<file path="config.mk">
export PLATFORM = ihp-sg13g2
export DESIGN_NAME = sp_ram_port_arbiter
export DESIGN_NICKNAME = d
export VERILOG_FILES = /design/src/rtl/mcu_arb_pkg.sv /design/src/rtl/rr_arb2.sv /design/src/rtl/sp_ram_port_arbiter.sv
export SDC_FILE = /design/constraint.sdc
export NUM_CORES = 1
export LEC_CHECK = 0
export BUFFER_PORTS_ARGS = -buffer_cell sg13g2_buf_2
export CAP_MARGIN = 15
export CORE_ASPECT_RATIO = 0.5
export CORE_MARGIN = 20
export CORE_UTILIZATION = 35
export CTS_CLUSTER_SIZE = 5
export DETAILED_ROUTE_END_ITERATION = 8
export PLACE_DENSITY = 0.77
export REMOVE_ABC_BUFFERS = 1
export SYNTH_ARGS = -nofsm -noshare
export SYNTH_HDL_FRONTEND = slang
export SYNTH_SLANG_ARGS = --single-unit
</file>
<file path="constraint.sdc">
create_clock -name clk_i -period 1.9 [get_ports clk_i]
set_clock_uncertainty 0.05 [all_clocks]
set_input_delay 0.38 -clock clk_i [delete_from_list [all_inputs] [get_ports clk_i]]
set_output_delay 0.38 -clock clk_i [all_outputs]
set_load 0.01 [all_outputs]
</file>
<file path="src/rtl/mcu_arb_pkg.sv">
// Shared types and default parameters for the single-port RAM arbiter.
// Optional feature macro: SP_RAM_ARB_RR_EN (round-robin conflict resolution).
package mcu_arb_pkg;

  localparam int unsigned DefAddrWidth = 16;
  localparam int unsigned DefDataWidth = 32;
  localparam int unsigned DefCntWidth  = 16;

  // Which requester owns the access whose response is due this cycle.
  typedef enum logic [1:0] {
    OWNER_NONE  = 2'd0,
    OWNER_INSTR = 2'd1,
    OWNER_DATA  = 2'd2
  } owner_e;

  // Bit position of each requester in the req/gnt vectors.
  typedef enum logic {
    PORT_INSTR = 1'b0,
    PORT_DATA  = 1'b1
  } port_idx_e;

endpackage

</file>
<file path="src/rtl/rr_arb2.sv">
// Two-request arbiter: one-hot grant plus winner index.
// SP_RAM_ARB_RR_EN defined: round-robin on conflict (last-grant register).
// SP_RAM_ARB_RR_EN undefined: fixed priority, DATA over INSTR.
module rr_arb2
  import mcu_arb_pkg::*;
(
  input  logic       clk_i,
  input  logic       rst_ni,
  input  logic [1:0] req_i,
  output logic [1:0] gnt_o,
  output port_idx_e  idx_o
);

`ifdef SP_RAM_ARB_RR_EN
  port_idx_e last_q, last_d;

  // Winner select: a lone request wins, a conflict goes to the port not granted last.
  always_comb begin
    idx_o = PORT_INSTR;
    case (req_i)
      2'b01:   idx_o = PORT_INSTR;
      2'b10:   idx_o = PORT_DATA;
      2'b11:   idx_o = (last_q == PORT_DATA) ? PORT_INSTR : PORT_DATA;
      default: idx_o = PORT_INSTR;
    endcase
  end

  // Last-grant only moves on cycles that actually grant something.
  assign last_d = (|req_i) ? idx_o : last_q;

  // Last-grant register; reset to DATA so the first conflict goes to INSTR.
  always_ff @(posedge clk_i or negedge rst_ni) begin
    if (!rst_ni) begin
      last_q <= PORT_DATA;
    end else begin
      last_q <= last_d;
    end
  end
`else
  // No state in fixed-priority mode; clock and reset are intentionally unused.
  logic unused_clk_rst;
  assign unused_clk_rst = clk_i ^ rst_ni;

  // Winner select: DATA beats INSTR on conflict.
  always_comb begin
    idx_o = PORT_INSTR;
    case (req_i)
      2'b01:   idx_o = PORT_INSTR;
      2'b10:   idx_o = PORT_DATA;
      2'b11:   idx_o = PORT_DATA;
      default: idx_o = PORT_INSTR;
    endcase
  end
`endif

  assign gnt_o = (|req_i) ? (2'b01 << idx_o) : 2'b00;

endmodule

</file>
<file path="src/rtl/sp_ram_port_arbiter.sv">
// Shares one single-port RAM (one-cycle registered read) between the core's
// instruction-fetch and data ports, with saturating wait-cycle counters.
// SP_RAM_ARB_RR_EN selects round-robin arbitration; default is DATA-first.
module sp_ram_port_arbiter
  import mcu_arb_pkg::*;
#(
  parameter int unsigned ADDR_WIDTH = DefAddrWidth,
  parameter int unsigned DATA_WIDTH = DefDataWidth,
  parameter int unsigned CNT_WIDTH  = DefCntWidth
) (
  input  logic                    clk_i,
  input  logic                    rst_ni,
  // Instruction port
  input  logic                    instr_req_i,
  input  logic [ADDR_WIDTH-1:0]   instr_addr_i,
  output logic                    instr_gnt_o,
  output logic                    instr_rvalid_o,
  output logic [DATA_WIDTH-1:0]   instr_rdata_o,
  // Data port
  input  logic                    data_req_i,
  input  logic                    data_we_i,
  input  logic [DATA_WIDTH/8-1:0] data_be_i,
  input  logic [ADDR_WIDTH-1:0]   data_addr_i,
  input  logic [DATA_WIDTH-1:0]   data_wdata_i,
  output logic                    data_gnt_o,
  output logic                    data_rvalid_o,
  output logic [DATA_WIDTH-1:0]   data_rdata_o,
  // RAM side
  output logic                    mem_en_o,
  output logic                    mem_we_o,
  output logic [DATA_WIDTH/8-1:0] mem_be_o,
  output logic [ADDR_WIDTH-1:0]   mem_addr_o,
  output logic [DATA_WIDTH-1:0]   mem_wdata_o,
  input  logic [DATA_WIDTH-1:0]   mem_rdata_i,
  // Performance debug
  input  logic                    clr_cnt_i,
  output logic [CNT_WIDTH-1:0]    instr_wait_cnt_o,
  output logic [CNT_WIDTH-1:0]    data_wait_cnt_o
);

  logic [1:0] req, gnt;
  port_idx_e  win_idx;
  owner_e     owner_q, owner_d;

  logic [CNT_WIDTH-1:0] instr_cnt_q, instr_cnt_d;
  logic [CNT_WIDTH-1:0] data_cnt_q, data_cnt_d;

  // Requests are masked while in reset so no grant or RAM enable leaks out.
  assign req = {data_req_i & rst_ni, instr_req_i & rst_ni};

  rr_arb2 u_arb (
    .clk_i  (clk_i),
    .rst_ni (rst_ni),
    .req_i  (req),
    .gnt_o  (gnt),
    .idx_o  (win_idx)
  );

  assign instr_gnt_o = gnt[0];
  assign data_gnt_o  = gnt[1];

  // RAM request mux: winner drives the RAM; idle fields are held at zero.
  always_comb begin
    mem_en_o    = 1'b0;
    mem_we_o    = 1'b0;
    mem_be_o    = '0;
    mem_addr_o  = '0;
    mem_wdata_o = '0;
    if (|gnt) begin
      mem_en_o = 1'b1;
      if (win_idx == PORT_DATA) begin
        mem_we_o    = data_we_i;
        mem_be_o    = data_be_i;
        mem_addr_o  = data_addr_i;
        mem_wdata_o = data_wdata_i;
      end else begin
        // Instruction fetches are always full-word reads.
        mem_be_o   = '1;
        mem_addr_o = instr_addr_i;
      end
    end
  end

  // Owner next-state: tag this cycle's winner so its response is routed next cycle.
  always_comb begin
    owner_d = OWNER_NONE;
    if (|gnt) begin
      owner_d = (win_idx == PORT_DATA) ? OWNER_DATA : OWNER_INSTR;
    end
  end

  // Owner register; async reset drops any in-flight response immediately.
  always_ff @(posedge clk_i or negedge rst_ni) begin
    if (!rst_ni) begin
      owner_q <= OWNER_NONE;
    end else begin
      owner_q <= owner_d;
    end
  end

  // Response outputs: one-cycle rvalid to the owner, rdata shared from the RAM.
  always_comb begin
    instr_rvalid_o = (owner_q == OWNER_INSTR);
    data_rvalid_o  = (owner_q == OWNER_DATA);
    instr_rdata_o  = mem_rdata_i;
    data_rdata_o   = mem_rdata_i;
  end

  // Wait-counter next-state: count stalled cycles, saturate, clear wins over increment.
  always_comb begin
    instr_cnt_d = instr_cnt_q;
    data_cnt_d  = data_cnt_q;
    if (clr_cnt_i) begin
      instr_cnt_d = '0;
      data_cnt_d  = '0;
    end else begin
      if (req[0] && !gnt[0] && !(&instr_cnt_q)) instr_cnt_d = instr_cnt_q + 1'b1;
      if (req[1] && !gnt[1] && !(&data_cnt_q))  data_cnt_d  = data_cnt_q + 1'b1;
    end
  end

  // Wait-counter registers.
  always_ff @(posedge clk_i or negedge rst_ni) begin
    if (!rst_ni) begin
      instr_cnt_q <= '0;
      data_cnt_q  <= '0;
    end else begin
      instr_cnt_q <= instr_cnt_d;
      data_cnt_q  <= data_cnt_d;
    end
  end

  assign instr_wait_cnt_o = instr_cnt_q;
  assign data_wait_cnt_o  = data_cnt_q;

endmodule

</file>
## Word level (Yosys, flattened, before mapping)

Cells that the tools add are included.

- Mux-type cells: 17
- Reduce and logical (&&, ||, !) cells: 15
- Equality and inequality tests: 4
- Bitwise logic cells: 2
- $add $sub $neg: 2
- Shift-type cells: 1

Operators with widths:

| cell | count |
|---|---|
| $mux 16 | 6 |
| $mux 32 | 2 |
| $add 16x1->16 const B | 2 |
| $reduce_and 16->1 | 2 |
| $mux 4 | 2 |
| $eq 2x2->1 const B | 3 |
| $mux 2 | 3 |
| $reduce_or 2->1 | 3 |
| $logic_and 1x1->1 | 4 |
| $logic_not 1->1 | 4 |
| $mux 1 | 4 |
| $reduce_bool 2->1 | 2 |
| $and 1x1->1 | 2 |
| $eq 2x1->1 const B | 1 |
| $shl 1x1->2 const A | 1 |

- Register bits: 34
- Output and inout bits: 154
- Logic and storage cells: 44

## Longest topological paths before layout

Gate-level depths: netlist of run 1.

- Depth after elaboration: 11
- Mapped depth: 5

## Modules after synthesis

From an unflattened synthesis of run 1, not the netlist that was laid out.

- Cells, all modules: 380
- Area, all modules: 4750.1 sq um

By module, submodules not included:

| module | area each (sq um) | seq. area each (sq um) | times used | cells an instance |
|---|---|---|---|---|
| sp_ram_port_arbiter | 4722.9 | 1665.6 | 1 | 377 |
| rr_arb2 | 27.2 | 0.0 | 1 | 3 |

## Worst setup path before layout of run 1

OpenSTA, ideal clock, no wires.

- Path type: input port to output port
- Start point: input port rst_ni
- End point: output port mem_addr_o[10]
- Buffers on the path: 1
- Setup slack: 468 ps
- Data arrival time: 1002 ps
- Stages: 5
- Required time: 1470 ps
- Cells stage by stage: nand2_1 > inv_1 > buf_1 > nand2_1 > a21oi_1

- Word-level cells in the longest chain between the ends: 8
- Elaborated cells on any way between the ends: 12
- Those cells by class: eq/ne: 2; shift: 1; mux: 4; bitwise: 2; reduce/logical: 3

Ends and longest elaborated chain:

| item | line | RTL |
|---|---|---|
| from (decl) | sp_ram_port_arbiter.sv:12 | `input logic rst_ni,` |
| $and 1x1->1 | sp_ram_port_arbiter.sv:49 | `assign req = {data_req_i & rst_ni, instr_req_i & rst_ni};` |
| $eq 2x2->1 | rr_arb2.sv:47 | `case (req_i)` |
| $reduce_or 2->1 (no source line) | n/a |  |
| $mux 1 | rr_arb2.sv:47 |  |
| $shl 1x1->2 | rr_arb2.sv:56 | `assign gnt_o = (\|req_i) ? (2'b01 << idx_o) : 2'b00;` |
| $mux 2 | rr_arb2.sv:56 |  |
| $reduce_or 2->1 | sp_ram_port_arbiter.sv:69 | `if (\|gnt) begin` |
| $mux 16 (*) | sp_ram_port_arbiter.sv:69 |  |
| to (decl) | sp_ram_port_arbiter.sv:32 | `output logic [ADDR_WIDTH-1:0] mem_addr_o,` |

Every way passes the cells marked *; elsewhere a longest branch is shown, timed or not.

## Worst setup path in the final report of run 1

- Start point: input port rst_ni
- End point: output port mem_be_o[1]

- Word-level cells in the longest chain between the ends: 8
- Elaborated cells on any way between the ends: 12
- Those cells by class: eq/ne: 2; shift: 1; mux: 4; bitwise: 2; reduce/logical: 3

Ends and longest elaborated chain:

| item | line | RTL |
|---|---|---|
| $and 1x1->1 | sp_ram_port_arbiter.sv:49 |  |
| $eq 2x2->1 | rr_arb2.sv:47 |  |
| $reduce_or 2->1 (no source line) | n/a |  |
| $mux 1 | rr_arb2.sv:47 |  |
| $shl 1x1->2 | rr_arb2.sv:56 |  |
| $mux 2 | rr_arb2.sv:56 |  |
| $reduce_or 2->1 | sp_ram_port_arbiter.sv:69 |  |
| $mux 4 (*) | sp_ram_port_arbiter.sv:69 |  |
| to (decl) | sp_ram_port_arbiter.sv:31 | `output logic [DATA_WIDTH/8-1:0] mem_be_o,` |

Marked as above.

==> impl_metrics.csv, run 1 <==
group,metric,value,unit
cts,path_clk_slew,0.03,ns
setup_path,slowest_delay,0.15,ns
grt,grt_pass1_vias,2413,
logic_synthesis,syn_avg_cell_area,13.18,um^2
drt,vias_per_cell,5.461,
drt,drt-metal2-wl,6.244,mm
floorplanning,die_x,189.3,um
floorplanning,io_pins,260,
logic_synthesis,yosys_warnings,1,
timing,fin_crit,1.631,ns
cts,cts_tree,"done",
drt,dr.pass1.iters,4,
setup_path,critPathKind,"input port to primary output",
drt,antenna_left,0,
drt,wl_metal3,6.400,mm
layout,drive_gt1_share,41.13,%
timing,tns,0,ns
timing,drv_fanout,0,
floorplanning,fp.dieH,114.7,um
floorplanning,start_util,36.50,%
drt,metal4_length,121,um
drt,drc_errors,0,
layout,nNetsFinal,525,
logic_synthesis,mappedNetlistArea,3901,um^2
logic_synthesis,ys_ff_latch,34,
timing,rsz0062_at_grt,"false",
grt,grt_pass1_wl,19.16,mm
min_path,min_path_type,"register to register",
cts,cts_buffers,9,
floorplanning,dieArea,21700,um^2
timing,period_share,85.83,%
timing,worst_slew_pin_slew,0.3555,ns
setup_path,timing.critical_path.to_type,"primary output",
layout,final_cells,423,
drt,vias,2310,
placement,dp.cells,408,
logic_synthesis,synth-seq-area-share,42.70,%
timing,max_freq,613.2,MHz
setup_path,cp_common_cell,"buf_2",
logic_synthesis,yosys.area.top_type_share,42.70,%
setup_path,cp_num_buf_inv,5,
cts,htree_num_levels,3,
logic_synthesis,yosysUniqueCellTypes,22,
layout,area_delta_synth_final,35.12,%
floorplanning,nWellTaps,0,
timing,final_hold_viol_count,0,
floorplanning,coreArea,10690,um^2
cts,post_cts_resized,0,
setup_path,critPathMaxFanout,8,
placement,gp_congestion,0.6407,
setup_path,crit_family,"buffers and inverters",
timing,setup_viol_count_final,0,
placement,dp_hpwl,12.20,mm
layout,insertedDiodeCount,0,
timing,finalMaxSlewViolations,0,
setup_path,critPathLaunchType,"input port",
drt,routedWlPerCell,33.13,um
cts,hold_buffers,0,
setup_path,slowest_stage,"inv_1",
setup_path,crit_required,1.47,ns
cts,numClockSinks,34,
power_and_ir_drop,p_per_area,325.6,nW/um^2
grt,grt_start_max_net_pins,9,
grt,overflow,0,
cts,root_buffer,"buf_8",
outcome,status,"completed",
drt,wl,14.01,mm
setup_path,path_cells,"buf_2, nand2_1, inv_1, buf_8, buf_1, a21o_1, buf_2",
logic_synthesis,yosysTopAreaCell,"dfrbpq_1",
timing,relSlewSlack,85.82,%
logic_synthesis,synthTopCellsByArea,"dfrbpq_1 (43%), buf_1 (14%), and2_1 (7.9%)",
cts,cts_buffer_depth,2,
setup_path,arrival,1.20,ns
drt,drt_first_iter_violations,87,
placement,portBuffers,163,
cts,insertion_delay,0.17,ns
flow_run,maxCapViolCount,0,
grt,antenna_found_initial,0,
power_and_ir_drop,p_leak,369.5,nW
floorplanning,rows,19,
grt,grtUsageTotal,8.403,%
logic_synthesis,synthCells,296,
cts,post-cts-setup-buffers,0,
power_and_ir_drop,ir_drop,4101,uV
cells in the mapped netlist, drive strengths merged:
cell type and number:
and3 2, mux2 5, nor4 2, and2 34, dfrbpq 34, or4 1, nand3 5, a21o 4
or2 2, a21oi 26, inv 8, nor3 10, a221oi 2, nor2 11, buf 77, o21ai 4
nand2 37, nand2b 1, nand4 6, and4 1, nor2b 24
power by group:
| group | total (mW) | switching, mW | internal [mW] |
|---|---|---|---|
| Sequential | 0.974 | 0.00173 | 0.972 |
| Combinational | 0.188 | 0.0929 | 0.0952 |
| Clock | 0.554 | 0.197 | 0.356 |
cell families after synthesis:
| family | Yosys count | synth area share, % |
|---|---|---|
| muxes | 5 | 2.326 |
| buffers and inverters | 85 | 15.44 |
| DFF | 34 | 42.70 |
| and+or+nand+nor | 136 | 30.51 |
| AOI/OAI and AO/OA | 36 | 9.023 |
flip-flops by register name, indices dropped and copies added (netlist names):
name and count:
data_wait_cnt_o 16, owner_q 2, instr_wait_cnt_o 16
layout by cell type, fill, tap and decap left out, types with 4 or more instances in the layout:
master    synthesis  layout
buf_2             0     163
buf_8             0      10
mux2_1            5       5
nor3_1           10      10
nor2b_1          24      24
nor2_1           11      11
a21oi_1          26      26
nand3_1           5       5
o21ai_1           4       4
dfrbpq_1         34      34
inv_1             8      14
nand4_1           6       6
buf_1            77      25
a21o_1            4       4
and2_1           34      34
nand2_1          37      37
layout make-up:
class / instances / area, um^2
clock inverters: 6 / 32.66
fillers: 652 / 5416
repair buffers: 189 / 1684
multi-input cells: 177 / 1633
inverters: 8 / 43.55
flip-flops and latches: 34 / 1666
clock buffers: 9 / 212.3
per-layer routing:
layer / track usage [%] / up-vias / part of all wire [%]
Metal1: - / 1170 / -
Metal2: 16.67 / 1048 / 45
Metal3: 14.09 / 59 / 46
Metal4: 0 / 33 / 0.86
Metal5: 2.749 / - / 8.9
per-stage QoR:
| stage | hold WS (ns) | utilization (%) | setup WS, ns | instance area [um^2] | power [mW] |
|---|---|---|---|---|---|
| global route | 0.2334 | 49.32 | 0.1557 | 5271 | 1.778 |
| floorplan | 0.2299 | - | 0.0002551 | 3342 | 1.042 |
| finish | 0.2203 | 49.32 | 0.2693 | 5271 | 1.716 |
| CTS | 0.2238 | 49.32 | 0.2365 | 5271 | 1.732 |
| detailed placement | 0.2160 | 47.03 | 0.2403 | 5026 | 1.172 |
| global placement | 0.2147 | 47.03 | 0.2689 | 5026 | 1.169 |
worst paths after layout:
| kind | startpoint | slack (ns) | cells after the start | to |
|---|---|---|---|---|
| max | rst_ni | 0.27 | 7 | mem_be_o[1] |
| min | data_wait_cnt_o[6]$_DFFE_PN0P_ | 0.22 | 1 | data_wait_cnt_o[6]$_DFFE_PN0P_ |
| max reg2reg | instr_wait_cnt_o[8]$_DFFE_PN0P_ | 0.49 | 4 | instr_wait_cnt_o[2]$_DFFE_PN0P_ |
| min reg2reg | data_wait_cnt_o[6]$_DFFE_PN0P_ | 0.22 | 1 | data_wait_cnt_o[6]$_DFFE_PN0P_ |
| max in group asynchronous | rst_ni | 0.68 | 4 | owner_q[0]$_DFF_PN0_ |
| min in group asynchronous | rst_ni | 0.61 | 2 | instr_wait_cnt_o[9]$_DFFE_PN0P_ |
(Power assumes the default switching activity.)
==> run 2, diff against run 1 <==
--- a/config.mk
+++ b/config.mk
@@ -12,8 +12,10 @@
 export CORE_UTILIZATION = 35
 export CTS_CLUSTER_SIZE = 5
 export DETAILED_ROUTE_END_ITERATION = 8
-export PLACE_DENSITY = 0.77
+export GPL_ROUTABILITY_DRIVEN = 0
+export PLACE_DENSITY = 0.85
 export REMOVE_ABC_BUFFERS = 1
+export SKIP_CTS_REPAIR_TIMING = 1
 export SYNTH_ARGS = -nofsm -noshare
 export SYNTH_HDL_FRONTEND = slang
 export SYNTH_SLANG_ARGS = --single-unit
==> run 2 against run 1 <==
First-iteration DRC count is 37% higher. Register-to-register slack better by 0.10 ns. Power is 0.14% higher. Clock power hardly changed. Flip-flop and latch count stayed put. Die area stayed put. Critical path depth is 1 higher. Sequential power hardly changed. Global-route usage is 0.24 points lower.
==> impl_metrics.csv, run 2 (synthesis gave the netlist of run 1 again) <==
group,metric,value,unit
grt,grt_start_max_net_pins,9,
min_path,min_path_type,"register to register",
layout,final_cell_mix,"buf_2 (164), nand2_1 (37), and2_1 (34), dfrbpq_1 (34), a21oi_1 (26)",
drt,wl,13.66,mm
drt,routedWlPerCell,32.21,um
min_path,hold_end,"data_wait_cnt_o[14]$_DFFE_PN0P_",
setup_path,critPathMaxFanout,8,
timing,hold_ws,0.2226,ns
timing,fin_crit,1.701,ns
timing,max_freq,587.9,MHz
setup_path,critPathKind,"input port to primary output",
cts,cts_buffer_depth,2,
drt,vias,2282,
min_path,min_from,"data_wait_cnt_o[14]$_DFFE_PN0P_",
setup_path,critPathLaunchType,"input port",
grt,overflow,0,
floorplanning,dieArea,21700,um^2
drt,antenna_left,0,
placement,dp_hpwl,12.04,mm
timing,tns,0,ns
floorplanning,die_x,189.3,um
placement,dp_slack,0.1720,ns
floorplanning,io_pins,260,
setup_path,crit_required,1.47,ns
layout,regArea,1666,um^2
power_and_ir_drop,power,1.719,mW
layout,nNetsFinal,526,
power_and_ir_drop,p_leak,368.1,nW
drt,drt_first_iter_violations,119,
timing,setup_viol_count_final,0,
drt,vias_per_cell,5.382,
power_and_ir_drop,ir_drop,4391,uV
cts,insertion_delay,0.17,ns
cts,root_buffer,"buf_8",
cts,cts_buffers,9,
drt,dr.pass1.iters,4,
setup_path,r2r_cells,4,
setup_path,r2r_end,"instr_wait_cnt_o[2]$_DFFE_PN0P_",
layout,area_delta_synth_final,35.35,%
timing,finalMaxSlewViolations,0,
timing,relSlewSlack,87.67,%
placement,portBuffers,163,
layout,fill_cells,653,
min_path,hold_depth,1,
timing,layout_setup_ws,0.1989,ns
floorplanning,start_util,36.50,%
grt,antenna_found_initial,0,
placement,dpl_cell_area,5035,um^2
setup_path,arrival,1.27,ns
grt,grtUsageTotal,8.163,%
cts,path_clk_slew,0.02,ns
floorplanning,nWellTaps,0,
layout,postLayoutCellArea,5280,um^2
flow_run,maxCapViolCount,0,
cts,cts_tree,"done",
layout,drive_gt1_share,41.27,%
setup_path,slowest_delay,0.14,ns
setup_path,path_cells,"buf_2, nand2_1, inv_1, buf_1, buf_1, nand2_1, a21oi_1, buf_2",
setup_path,timing.critical_path.to_type,"primary output",
layout,insertedDiodeCount,0,
timing,worst_slew_pin_slew,0.3091,ns
cts,numClockSinks,34,
floorplanning,rows,19,
grt,grt_pass1_wl,18.83,mm
timing,drv_fanout,0,
setup_path,r2r_slack,0.59,ns
timing,rsz0062_at_grt,"false",
floorplanning,coreArea,10690,um^2
drt,drc_errors,0,
timing,period_share,89.53,%
setup_path,r2r-start,"instr_wait_cnt_o[10]$_DFFE_PN0P_",
power_and_ir_drop,p_per_area,325.5,nW/um^2
floorplanning,fp.dieH,114.7,um
layout,multi_input_area,1633,um^2
cts,htree_num_levels,3,
setup_path,slowest_stage,"buf_1",
grt,grt_pass1_vias,2393,
layout,final_common_cell,"buf_2",
outcome,status,"completed",
timing,final_hold_viol_count,0,
## run 2: area by class of cell
type | instances | area share, %
Timing Repair Buffer | 190 | 32.06
Sequential cell | 34 | 31.55
Inverter | 8 | 0.8247
Multi-Input combinational cell | 177 | 30.93
Clock inverter | 6 | 0.6186
Clock buffer | 9 | 4.021
## run 2: metrics by stage
stage	util, %	cells
after floorplan	-	219
after global placement	47.11	409
after detailed placement	47.11	409
after CTS	49.41	424
after global routing	49.41	424
final	49.41	424
## run 2: worst max-delay path, delay by kind of cell
family          cells  cell delay, ns
simple gates        2            0.17
buf+inv             5            0.63
compound gates      1            0.08
## run 2: worst max path at each step
| stage | slack (ns) | end | from |
|---|---|---|---|
| finish | 0.20 | mem_addr_o[3] | rst_ni |
| global route | 0.08 | mem_addr_o[3] | rst_ni |
| CTS | 0.17 | mem_addr_o[3] | rst_ni |
| detailed placement | 0.17 | mem_addr_o[3] | rst_ni |
| global placement | 0.24 | mem_wdata_o[31] | rst_ni |
| floorplan | 0.0003 | mem_addr_o[0] | rst_ni |
## run 2: per-layer routing
metal	up-vias	routed length (um)	global-route usage (%)
Metal1	1177	-	-
Metal2	1017	6590	17.80
Metal3	47	6009	13.11
Metal4	41	90	0
Metal5	-	968	2.078
## run 2: power breakdown
part	switching (mW)	total, mW	internal [mW]
clock network	0.199	0.555	0.356
logic	0.0935	0.189	0.0957
registers	0.00175	0.974	0.972
==> run 3, diff against run 2 <==
--- a/config.mk
+++ b/config.mk
@@ -5,6 +5,7 @@
 export SDC_FILE = /design/constraint.sdc
 export NUM_CORES = 1
 export LEC_CHECK = 0
+export ABC_AREA = 1
 export BUFFER_PORTS_ARGS = -buffer_cell sg13g2_buf_2
 export CAP_MARGIN = 15
 export CORE_ASPECT_RATIO = 0.5
@@ -13,7 +14,7 @@
 export CTS_CLUSTER_SIZE = 5
 export DETAILED_ROUTE_END_ITERATION = 8
 export GPL_ROUTABILITY_DRIVEN = 0
-export PLACE_DENSITY = 0.85
+export PLACE_DENSITY = 0.84
 export REMOVE_ABC_BUFFERS = 1
 export SKIP_CTS_REPAIR_TIMING = 1
 export SYNTH_ARGS = -nofsm -noshare
==> run 3 against run 2 <==
Critical endpoint is now instr_wait_cnt_o[14]$_DFFE_PN0P_. Flip-flop and latch count did not move. Routed wire length rose by 7.1%. Sequential share of layout area fell by 1.3 points. Largest cell class unchanged. Maximum frequency fell by 7.2%. Combinational power rose by 12%. Cell area rose by 4.4%.
==> impl_metrics.csv, run 3 <==
group,metric,value,unit
outcome,status,"completed",
setup_path,r2r_cells,12,
setup_path,timing.critical_path.to_type,"register",
layout,multi_input_area,1597,um^2
grt,grt_start_max_net_pins,9,
floorplanning,fp.dieH,116.2,um
timing,fin_crit,1.832,ns
timing,hold_ws,0.2210,ns
drt,vias,2461,
logic_synthesis,yosysUniqueCellTypes,18,
grt,overflow,0,
layout,final_cell_mix,"buf_2 (166), nor2b_1 (52), inv_1 (41)",
logic_synthesis,mappedNetlistArea,4066,um^2
grt,grt_pass1_wl,19.69,mm
layout,nNetsFinal,570,
cts,numClockSinks,34,
logic_synthesis,synth-seq-area-share,40.96,%
setup_path,arrival,1.82,ns
grt,grtUsageTotal,8.366,%
placement,dpl_cell_area,5169,um^2
setup_path,r2r_end,"instr_wait_cnt_o[14]$_DFFE_PN0P_",
placement,portBuffers,163,
min_path,min_path_type,"register to register",
layout,postLayoutCellArea,5512,um^2
placement,dp_hpwl,12.63,mm
timing,finalMaxSlewViolations,0,
drt,wl,14.63,mm
cts,root_buffer,"buf_8",
layout,drive_gt1_share,39.74,%
drt,dr.pass1.iters,4,
timing,period_share,96.43,%
timing,setup_viol_count_final,0,
cts,cts_buffer_depth,2,
floorplanning,dieArea,22360,um^2
cts,htree_num_levels,3,
grt,antenna_found_initial,0,
cts,cts_tree,"done",
setup_path,critPathLaunchType,"register",
logic_synthesis,synth_commonest_cells,"buf_1 (77), nor2b_1 (52), inv_1 (35)",
power_and_ir_drop,p_leak,375.4,nW
timing,layout_setup_ws,0.06785,ns
timing,relSlewSlack,86.90,%
placement,dp_slack,0.09400,ns
drt,drc_errors,0,
logic_synthesis,synthCells,328,
layout,fill_cells,648,
min_path,hold_depth,1,
floorplanning,coreArea,10930,um^2
min_path,min_from,"data_wait_cnt_o[2]$_DFFE_PN0P_",
floorplanning,io_pins,260,
power_and_ir_drop,ir_drop,7833,uV
min_path,hold_end,"data_wait_cnt_o[2]$_DFFE_PN0P_",
setup_path,crit_required,1.89,ns
cts,cts_buffers,9,
timing,max_freq,545.8,MHz
cts,insertion_delay,0.17,ns
layout,final_common_cell,"buf_2",
floorplanning,rows,19,
timing,worst_slew_pin_slew,0.3284,ns
layout,area_delta_synth_final,35.56,%
logic_synthesis,ys_dominant_reg_cell,"dfrbpq_1",
setup_path,critPathKind,"register to register",
logic_synthesis,synthTopCellsByArea,"dfrbpq_1 (41%), buf_1 (14%), nor2b_1 (12%)",
timing,final_hold_viol_count,0,
setup_path,r2r-start,"instr_wait_cnt_o[1]$_DFFE_PN0P_",
logic_synthesis,yosys.area.top_type_share,40.96,%
cts,path_clk_slew,0.03,ns
drt,vias_per_cell,5.259,
layout,regArea,1667,um^2
logic_synthesis,yosys_warnings,1,
flow_run,maxCapViolCount,0,
floorplanning,nWellTaps,0,
logic_synthesis,ys_ff_latch,34,
setup_path,r2r_slack,0.07,ns
drt,antenna_left,0,
power_and_ir_drop,p_per_area,314.9,nW/um^2
drt,drt_first_iter_violations,100,
grt,grt_pass1_vias,2442,
logic_synthesis,yosysTopAreaCell,"dfrbpq_1",
floorplanning,die_x,192.4,um
logic_synthesis,syn_avg_cell_area,12.40,um^2
logic_synthesis,synth.most_common_cell,"buf_1",
drt,routedWlPerCell,31.26,um
floorplanning,start_util,37.21,%
setup_path,critPathMaxFanout,4,
layout,insertedDiodeCount,0,
timing,drv_fanout,0,
run 3: worst max-delay path by stage:
stage | startpoint | end | slack (ns) | cells past startpoint
2_1_floorplan | rst_ni | mem_be_o[0] | -0.30 | 3
4_1_cts | instr_wait_cnt_o[0]$_DFFE_PN0P_ | instr_wait_cnt_o[12]$_DFFE_PN0P_ | 0.06 | 11
6_report | instr_wait_cnt_o[1]$_DFFE_PN0P_ | instr_wait_cnt_o[14]$_DFFE_PN0P_ | 0.07 | 12
5_1_grt | instr_wait_cnt_o[1]$_DFFE_PN0P_ | instr_wait_cnt_o[8]$_DFFE_PN0P_ | -0.04 | 12
3_3_place_gp | instr_wait_cnt_o[0]$_DFFE_PN0P_ | instr_wait_cnt_o[11]$_DFFE_PN0P_ | 0.20 | 11
3_5_place_dp | instr_wait_cnt_o[0]$_DFFE_PN0P_ | instr_wait_cnt_o[12]$_DFFE_PN0P_ | 0.09 | 11
run 3: area by class of cell:
cell class | count | share of cell area, %
sequential | 34 | 30.25
clock inverter | 6 | 0.5925
timing repair buffer | 205 | 32.75
multi-input combinational | 178 | 28.97
clock buffer | 9 | 3.851
inverter | 36 | 3.588
run 3: report_power, final:
part | total [mW] | internal, mW | switching [mW]
Sequential | 0.975 | 0.973 | 0.00162
Combinational | 0.212 | 0.108 | 0.104
Clock | 0.549 | 0.356 | 0.192
Total | 1.74 | 1.44 | 0.298
run 3: metrics by stage:
stage	utilization, %	TNS [ns]	cells	power [mW]
floorplan	-	-5.954	248	1.058
global placement	47.30	0	441	1.189
detailed placement	47.30	0	441	1.193
CTS	49.54	0	456	1.741
global route	50.44	-0.1876	468	1.791
finish	50.44	0	468	1.736
run 3: metal layers:
| layer | global-route usage, % | vias to the layer above | wire length, um |
|---|---|---|---|
| Metal5 | 2.690 | - | 1248 |
| Metal4 | 0 | 28 | 166 |
| Metal3 | 13.53 | 58 | 6341 |
| Metal2 | 17.30 | 1105 | 6875 |
| Metal1 | - | 1270 | - |
run 3: cells by family (layout without fill, tap and decap cells):
kind of cell	Yosys count	count (layout)	share of synthesized area, %
AND/OR/NAND/NOR	136	136	29.41
AO/OA/AOI/OAI	42	42	9.728
buffers and inverters	116	256	19.90
flip-flops	34	34	40.96
run 3: critical path, cell delays in order, from the launching register on:
cell	delay [ns]
dfrbpq_1	0.21
nand2_2	0.08
nor3_2	0.13
nand4_1	0.20
nor3_2	0.15
nand3_1	0.17
nor3_2	0.15
buf_1	0.11
buf_1	0.07
nand3_1	0.13
inv_1	0.09
o21ai_1	0.08
nor2_1	0.07
